==> src/rtl/piso_pkg.sv <==
// Shared types and helpers for the parallel-in/serial-out transmitter.
package piso_pkg;

  typedef enum logic {
    ST_IDLE  = 1'b0,
    ST_SHIFT = 1'b1
  } state_t;

  // Bit-counter width for a given word length.
  function automatic int unsigned cnt_w(input int unsigned width);
    return (width < 2) ? 1 : $clog2(width);
  endfunction

endpackage

==> src/rtl/piso_bit_cnt.sv <==
// Enable-gated bit counter with synchronous clear; saturates at WIDTH-1.
module piso_bit_cnt
  import piso_pkg::*;
#(
  parameter  int unsigned WIDTH = 8,
  localparam int unsigned CNT_W = cnt_w(WIDTH)
) (
  input  logic             clk,
  input  logic             rst,
  input  logic             clr,
  input  logic             inc,
  output logic [CNT_W-1:0] cnt,
  output logic             tc_c
);

  assign tc_c = (cnt == CNT_W'(WIDTH - 1));

  always_ff @(posedge clk) begin
    if (rst) begin
      cnt <= '0;
    end else if (clr) begin
      cnt <= '0;
    end else if (inc && !tc_c) begin
      cnt <= cnt + CNT_W'(1);
    end
  end

endmodule

==> src/rtl/piso_ser_tx.sv <==
// Parallel-in/serial-out transmitter: one word per valid/ready handshake,
// one bit per en tick, framed by sd_frame/sd_last, done pulse per frame.
module piso_ser_tx
  import piso_pkg::*;
#(
  parameter int unsigned WIDTH     = 8,
  parameter bit          MSB_FIRST = 1'b1
) (
  input  logic             clk,
  input  logic             rst,
  input  logic             en,
  input  logic [WIDTH-1:0] s_data,
  input  logic             s_valid,
  output logic             s_ready,
  output logic             sd_out,
  output logic             sd_frame,
  output logic             sd_last,
  output logic             done
);

  localparam int unsigned CNT_W = cnt_w(WIDTH);

  state_t             state, state_n;
  logic [WIDTH-1:0]   sr, sr_n;
  logic [CNT_W-1:0]   cnt;
  logic               tc_c;
  logic               load;
  logic               cnt_clr, cnt_inc;
  logic               out_n, frame_n, last_n, done_n;

  function automatic logic first_bit(input logic [WIDTH-1:0] w);
    return MSB_FIRST ? w[WIDTH-1] : w[0];
  endfunction

  function automatic logic [WIDTH-1:0] shift_w(input logic [WIDTH-1:0] w);
    return MSB_FIRST ? {w[WIDTH-2:0], 1'b0} : {1'b0, w[WIDTH-1:1]};
  endfunction

  // Combinational from en in SHIFT so the next word can load on the last tick.
  assign s_ready = !rst && ((state == ST_IDLE) || (en && tc_c));
  assign load    = s_valid && s_ready;

  piso_bit_cnt #(.WIDTH(WIDTH)) u_bit_cnt (
    .clk  (clk),
    .rst  (rst),
    .clr  (cnt_clr),
    .inc  (cnt_inc),
    .cnt  (cnt),
    .tc_c (tc_c)
  );

  always_comb begin
    state_n = state;
    sr_n    = sr;
    out_n   = sd_out;
    frame_n = sd_frame;
    last_n  = sd_last;
    done_n  = 1'b0;
    cnt_clr = 1'b0;
    cnt_inc = 1'b0;

    case (state)
      ST_IDLE: begin
        out_n   = 1'b0;
        frame_n = 1'b0;
        last_n  = 1'b0;
        if (load) begin
          state_n = ST_SHIFT;
          sr_n    = s_data;
          out_n   = first_bit(s_data);
          frame_n = 1'b1;
          cnt_clr = 1'b1;
        end
      end
      ST_SHIFT: begin
        if (en && !tc_c) begin
          sr_n    = shift_w(sr);
          out_n   = first_bit(shift_w(sr));
          cnt_inc = 1'b1;
          last_n  = (cnt == CNT_W'(WIDTH - 2));
        end else if (en) begin
          // Last bit consumed: chain straight into a new word if one is offered.
          done_n = 1'b1;
          last_n = 1'b0;
          if (load) begin
            sr_n    = s_data;
            out_n   = first_bit(s_data);
            frame_n = 1'b1;
            cnt_clr = 1'b1;
          end else begin
            state_n = ST_IDLE;
            sr_n    = '0;
            out_n   = 1'b0;
            frame_n = 1'b0;
          end
        end
      end
      default: state_n = ST_IDLE;
    endcase
  end

  always_ff @(posedge clk) begin
    if (rst) begin
      state    <= ST_IDLE;
      sr       <= '0;
      sd_out   <= 1'b0;
      sd_frame <= 1'b0;
      sd_last  <= 1'b0;
      done     <= 1'b0;
    end else begin
      state    <= state_n;
      sr       <= sr_n;
      sd_out   <= out_n;
      sd_frame <= frame_n;
      sd_last  <= last_n;
      done     <= done_n;
    end
  end

endmodule
==> config.mk <==
export PLATFORM = ihp-sg13g2
export DESIGN_NAME = piso_ser_tx
export DESIGN_NICKNAME = d
export VERILOG_FILES = /design/src/rtl/piso_pkg.sv /design/src/rtl/piso_bit_cnt.sv /design/src/rtl/piso_ser_tx.sv
export SDC_FILE = /design/constraint.sdc
export NUM_CORES = 1
export LEC_CHECK = 0
export ABC_AREA = 1
export BUFFER_PORTS_ARGS = -buffer_cell sg13g2_buf_2
export CAP_MARGIN = 20
export CORE_AREA = 18 18 81 84
export DETAILED_ROUTE_END_ITERATION = 8
export DIE_AREA = 0 0 99 102
export SYNTH_ARGS = -nofsm -noshare
export SYNTH_HDL_FRONTEND = slang
export SYNTH_SLANG_ARGS = --single-unit
==> constraint.sdc <==
create_clock -name clk -period 1.3 [get_ports clk]
set_input_delay 0.26 -clock clk [delete_from_list [all_inputs] [get_ports clk]]
set_output_delay 0.26 -clock clk [all_outputs]
set_load 0.05 [all_outputs]
# Word-level counts from Yosys, hierarchy flattened
# Cells that the tools add are included.
dict set report word_totals {
  regBits 15
  input_bits 12
  output_inout_bits 5
  elab_cells 52
}
dict set report classes {
  addsub 1
  n_eq_ne 6
  mux 25
  bitwise 1
  n_reduce_logical 12
}
# operator n
set op_table {}
lappend op_table {{$mux W7} 4}
lappend op_table {{$mux W1} 15}
lappend op_table {{$pmux W7 S2} 1}
lappend op_table {{$pmux W1 S2} 5}
lappend op_table {{$eq A3 B3 Y1 const B} 2}
lappend op_table {{$ne A2 B2 Y1 const B} 3}
lappend op_table {{$logic_and A1 B1 Y1} 5}
lappend op_table {{$reduce_and A2 Y1} 2}
lappend op_table {{$add A3 B1 Y3 const B} 1}
lappend op_table {{$ne A3 B2 Y1 const B} 1}
lappend op_table {{$reduce_or A3 Y1} 1}
lappend op_table {{$logic_not A1 Y1} 2}
lappend op_table {{$reduce_or A2 Y1} 1}
lappend op_table {{$logic_or A1 B1 Y1} 1}
lappend op_table {{$not A1 Y1} 1}

# Depth between registers and ports, before layout
# Gate-level depths: netlist of run 1.
dict set report logic_depth {
  ltp_word 10
  depth_mapped 6
}

# Cells and area by module
# Synthesis of run 1 repeated with hierarchy kept, for this count alone.
dict set report hier_totals {
  hier_cells 88
  area_unflattened_um2 1342.6
}
# mod n_inst cells_per_inst area_each_um2 seq_area_each_um2
set modules_own_cells {}
lappend modules_own_cells {piso_ser_tx 1 70 1075.9 587.9}
lappend modules_own_cells {piso_bit_cnt 1 18 266.7 147.0}

# Worst setup path before layout of run 1
# OpenSTA, ideal clock, no wires.
dict set report synth_path {
  path_kind {reg2out}
  from {register u_bit_cnt.cnt[1]}
  to {output s_ready}
  arrival_time_ps 781
  required_time_ps 1040
  path_slack_ps 259
  path_stages_with_launch 5
  path_buffers 0
  path_cell_list {dfrbpq_1 > nand3_1 > nand2_2 > nand2_1 > nor2_1}
}
dict set report synth_between {
  elab_chain_cells 4
}
# item line_no
set synth_lines {}
lappend synth_lines {{start, declared} piso_bit_cnt.sv:12} ;# output logic [CNT_W-1:0] cnt,
lappend synth_lines {{start signal, assigned} piso_bit_cnt.sv:24} ;# cnt <= cnt + CNT_W'(1);
lappend synth_lines {{$eq A3 B3 Y1} piso_bit_cnt.sv:16} ;# assign tc_c = (cnt == CNT_W'(WIDTH - 1));
lappend synth_lines {{$logic_and A1 B1 Y1} piso_ser_tx.sv:40} ;# assign s_ready = !rst && ((state == ST_IDLE) || (en && tc_c));
lappend synth_lines {{$logic_or A1 B1 Y1} piso_ser_tx.sv:40}
lappend synth_lines {{$logic_and A1 B1 Y1} piso_ser_tx.sv:40}
lappend synth_lines {{end, declared} piso_ser_tx.sv:14} ;# output logic s_ready,
# No other way between the ends.

# Worst setup path after layout of run 1
# Same ends and word-level chain as after synthesis.

==> results of run 1 <==
[critical path: stages (launching register included)]
cell      delay, ns
dfrbpq_1       0.22
nand3_1        0.15
nand2_2        0.06
nand2_1        0.09
nor2_1         0.07
buf_2          0.15
[sequential cells by signal (all words and copies together), names as in the netlist]
signal	cells
u_bit_cnt.cnt	3
sd_frame	1
state	1
sd_out	1
sr	7
sd_last	1
done	1
[logic make-up after synthesis]
logic type,count (synthesis)
AND/OR/NAND/NOR,29
AO/OA/AOI/OAI,26
flip-flops,15
buffers and inverters,12
XOR/XNOR,1
other,1
[per-stage QoR]
step / hold WS [ns] / setup WS, ns
2_1_floorplan: 0.277 / 0.259
3_3_place_gp: 0.281 / 0.272
3_5_place_dp: 0.289 / 0.259
4_1_cts: 0.215 / 0.108
5_1_grt: 0.212 / 0.0119
6_report: 0.224 / 0.122
[layout make-up]
type | instances | area share [%]
multi-input cells | 56 | 31.1
clock buffers | 5 | 2.80
tie cells | 15 | 6.71
repair buffers | 19 | 10.3
inverters | 10 | 3.47
flip-flops and latches | 15 | 45.3
clock inverters | 1 | 0.336
[synth_stat cells]
cell and instances:
a21oi_1 12, a22oi_1 6, buf_2 1, buf_8 1, dfrbpq_1 15, inv_1 9
inv_2 1, nand2_1 14, nand2_2 3, nand3_1 3, nand3b_1 1, nand4_1 2
nor2_1 4, nor3_1 2, o21ai_1 8, tiehi 1, xnor2_1 1
[routing by layer]
| metal | vias to the layer above | share of wire, % | GRT usage (%) |
|---|---|---|---|
| Metal5 | - | 0.85 | 0 |
| Metal4 | 3 | 2.9 | 0 |
| Metal3 | 13 | 40 | 4.94 |
| Metal2 | 274 | 56 | 9.83 |
| Metal1 | 356 | - | - |
[path summary, 6_finish.rpt]
check | startpoint | to | slack, ns | depth (start not counted)
setup / recovery | u_bit_cnt.cnt[1] | s_ready | 0.12 | 5
hold / removal | rst | sd_last | 0.22 | 2
hold reg to reg | sd_frame | sd_frame | 0.30 | 2
setup reg to reg | u_bit_cnt.cnt[1] | sr[1] | 0.33 | 6
[report_power, final]
part           switching (mW)  internal (mW)  total, mW
clock network          0.0991         0.0781      0.177
logic                  0.0592         0.0326     0.0919
registers              0.0113          0.655      0.666
total                   0.170          0.765      0.935
==> flow_summary.ini, run 1 <==
[run_status]
status = finished, final reports clean

[timing]
drv_fanout = 0
setup_viol = 0
post-route-period-util_pct = 90.6
hold_viol_final = 0
slew_headroom_pct = 92.9
drv_slew = 0
period_needed_ns = 1.18
max_freq_ghz = 0.849
worst_slew_pin_slew_ns = 0.179
rsz0062_at_grt = false
skew_ns = 0.00670
tns_ns = 0

[die]
io_pins = 17
row_count = 17
start_util_pct = 33.3
die_x_um = 99
die_h_um = 102
tap_cells = 0
dieArea_um2 = 10100
core-area_um2 = 4010

[drt]
vias = 646
wl_metal4_um = 68
wl_um = 2340
drt-pass1-iter-count = 4
drt-metal2-wl_um = 1320
first_iter_violations = 67
wl_per_cell_um = 19.3
drcViolationCount = 0
vias_per_cell = 5.34
ant_nets = 0
wl_metal3_um = 931

[critical_path]
path_max_fanout = 4
critical_path.startpoint_type = register
required_ns = 1.04
critPathArrivalTime_ns = 0.92
crit_type = register to output pin
worstSetupEndpointType = output pin

[clocking]
clkTransAtPathRegs_ns = 0.05
clk_latency_ns = 0.18
clockBufferDepth = 2
cts_inserted_buffers = 5
postCtsSetupBuffers = 0
hold_buffers = 0
cts-resized-gates = 0
cts_tree = done
clkSinkCount = 15
htree_levels = 2
clockRootBuffer = buf_2

[cells_and_area]
layout_commonest_cell = buf_2
seq_area_um2 = 735
fillers = 272
drive_gt1_share_pct = 20.7
n_antenna_cell = 0
layout.nets = 134
final_cell_mix = buf_2, dfrbpq_1, tiehi
area_delta_synth_final_pct = 21.5
fin_cells = 121
fin_util_pct = 40.5
multi_input_area_um2 = 504
final_area_um2 = 1620

[power_and_ir_drop]
powerDensity_nw_per_um2 = 576
peakVddDrop_mv = 8.57
power_leakage_nw = 150
finalPower_mw = 0.935

[synth]
synthSimpleGateAreaFrac_pct = 18.2
synth.distinct_cells = 17
synth_comb_area_leader = compound AO/OA/AOI/OAI gates
syn_inst = 84
synth-compound-area-share_pct = 18.5
synth_xor_area_share_pct = 1.09
synth_top_cell_by_area = dfrbpq_1
synth_mux_area_share_pct = 0
netlist_top_cells_area = dfrbpq_1, a21oi_1, nand2_1
synth.avg_cell_area_um2 = 15.9
ys_seq_area_share_pct = 55.0
yosys_warnings = 1
synth_area_um2 = 1340
synth.top_cell.area_share_pct = 55.0
ys_seq_elements = 15

[global_route]
grt.total_usage_pct = 3.57
grt_pass1_vias = 707
grt_max_degree = 9
antenna_found_initial = 0
grt_pass1_wl_um = 3810
overflow = 0

[min_path]
min_path_type = input port to register

[placement]
dpl.cell_count = 115
placed_area_um2 = 1570
gp_congestion = 0.451
port_buffers = 16
hpwl_um = 1880

[job]
cap_violations = 0
No activity file was read; power rests on OpenSTA's default activity.
==> run 2: changes to the inputs <==
--- a/config.mk
+++ b/config.mk
@@ -11,6 +11,7 @@
 export CORE_AREA = 18 18 81 84
 export DETAILED_ROUTE_END_ITERATION = 8
 export DIE_AREA = 0 0 99 102
+export RECOVER_POWER = 100
 export SYNTH_ARGS = -nofsm -noshare
 export SYNTH_HDL_FRONTEND = slang
 export SYNTH_SLANG_ARGS = --single-unit
==> run 2 against run 1 <==
Cell count is the same; maximum frequency grew 0.17%; total power shrank 0.30%; sequential cell count is the same; largest power group unchanged; clock power is essentially flat; combinational power shrank 2.4%; sequential share of layout area grew 0.46 points; global-route usage is the same; critical path type unchanged.
==> flow_summary.ini, run 2 (synthesis gave the netlist of run 1 again) <==
[drt]
wl_per_cell_um = 19.3
wl_um = 2330
drcViolationCount = 0
vias = 647
drt-pass1-iter-count = 4
vias_per_cell = 5.35
first_iter_violations = 72
ant_nets = 0

[global_route]
antenna_found_initial = 0
grt_max_degree = 9
grt_pass1_wl_um = 3810
grt_pass1_vias = 707
overflow = 0
grt.total_usage_pct = 3.57

[job]
cap_violations = 0

[critical_path]
critPathArrivalTime_ns = 0.92
crit_type = register to output pin
required_ns = 1.04
worstSetupEndpointType = output pin
critical_path.startpoint_type = register
path_max_fanout = 4

[cells_and_area]
final_cell_mix = buf_2, nand2_1, dfrbpq_1, tiehi, a21oi_1
layout_commonest_cell = buf_2
drive_gt1_share_pct = 14.9
fillers = 273
n_antenna_cell = 0
area_delta_synth_final_pct = 20.2
top_register = sr
largest_reg_flops = 7
layout.nets = 134
largest_registers = sr x7, u_bit_cnt.cnt x3
fin_util_pct = 40.0

[timing]
period_needed_ns = 1.18
setup_viol = 0
tns_ns = 0
slew_headroom_pct = 91.2
skew_ns = 0.00663
post-route-period-util_pct = 90.4
drv_fanout = 0
hold_viol_final = 0
max_freq_ghz = 0.851
rsz0062_at_grt = false
drv_slew = 0
worst_slew_pin_slew_ns = 0.221
hold_ws_ns = 0.224

[die]
die_h_um = 102
die_x_um = 99
start_util_pct = 33.3
core-area_um2 = 4010
row_count = 17
io_pins = 17
tap_cells = 0
dieArea_um2 = 10100

[clocking]
clockBufferDepth = 2
htree_levels = 2
cts_inserted_buffers = 5
postCtsSetupBuffers = 0
cts_tree = done
hold_buffers = 0
cts-resized-gates = 0
clk_latency_ns = 0.18
clkSinkCount = 15
clkTransAtPathRegs_ns = 0.05
clockRootBuffer = buf_2

[power_and_ir_drop]
powerDensity_nw_per_um2 = 581
power_leakage_nw = 151
peakVddDrop_mv = 8.57

[placement]
gp_congestion = 0.451
hpwl_um = 1880
port_buffers = 16

[run_status]
status = finished, final reports clean

[min_path]
min_path_type = input port to register
## run 2: area by class of cell
cell class | count | area [um2] | area share, %
sequential | 15 | 735 | 45.8
multi-input combinational | 56 | 497 | 31.0
timing repair buffer | 19 | 160 | 9.94
tie | 15 | 109 | 6.78
inverter | 10 | 54.4 | 3.39
clock buffer | 5 | 45.4 | 2.82
clock inverter | 1 | 5.44 | 0.339
## run 2: worst paths after layout
kind | depth (start not counted) | end | startpoint | slack [ns]
worst min-delay path | 2 | sd_last | rst | 0.22
worst max register to register | 6 | sr[1] | u_bit_cnt.cnt[1] | 0.28
worst min register to register | 2 | sd_frame | sd_frame | 0.29
worst max-delay path | 5 | s_ready | u_bit_cnt.cnt[1] | 0.12
## run 2: per-stage QoR
| stage | power, mW | setup slack (ns) | instances | cell area [um2] |
|---|---|---|---|---|
| 2_1_floorplan | 0.735 | 0.259 | 98 | 1440 |
| 3_3_place_gp | 0.763 | 0.272 | 115 | 1570 |
| 3_5_place_dp | 0.766 | 0.259 | 115 | 1570 |
| 4_1_cts | 0.940 | 0.108 | 121 | 1620 |
| 5_1_grt | 0.972 | 0.0121 | 121 | 1610 |
| 6_report | 0.932 | 0.124 | 121 | 1610 |
## run 2: power by group
part	total (mW)	internal (mW)	switching, mW
sequential	0.665	0.655	0.0107
combinational	0.0897	0.0310	0.0586
clock	0.177	0.0781	0.0991
total	0.932	0.764	0.168
## run 2: per-layer routing
layer / global-route usage, % / routed length (um)
Metal5: 0 / 13
Metal4: 0 / 78
Metal3: 4.94 / 934
Metal2: 9.83 / 1310
## run 2: worst max-delay path, cell delays in order, from the launching register on
cell      delay [ns]
dfrbpq_1        0.22
nand3_1         0.15
nand2_2         0.06
nand2_1         0.09
nor2_1          0.07
buf_2           0.15
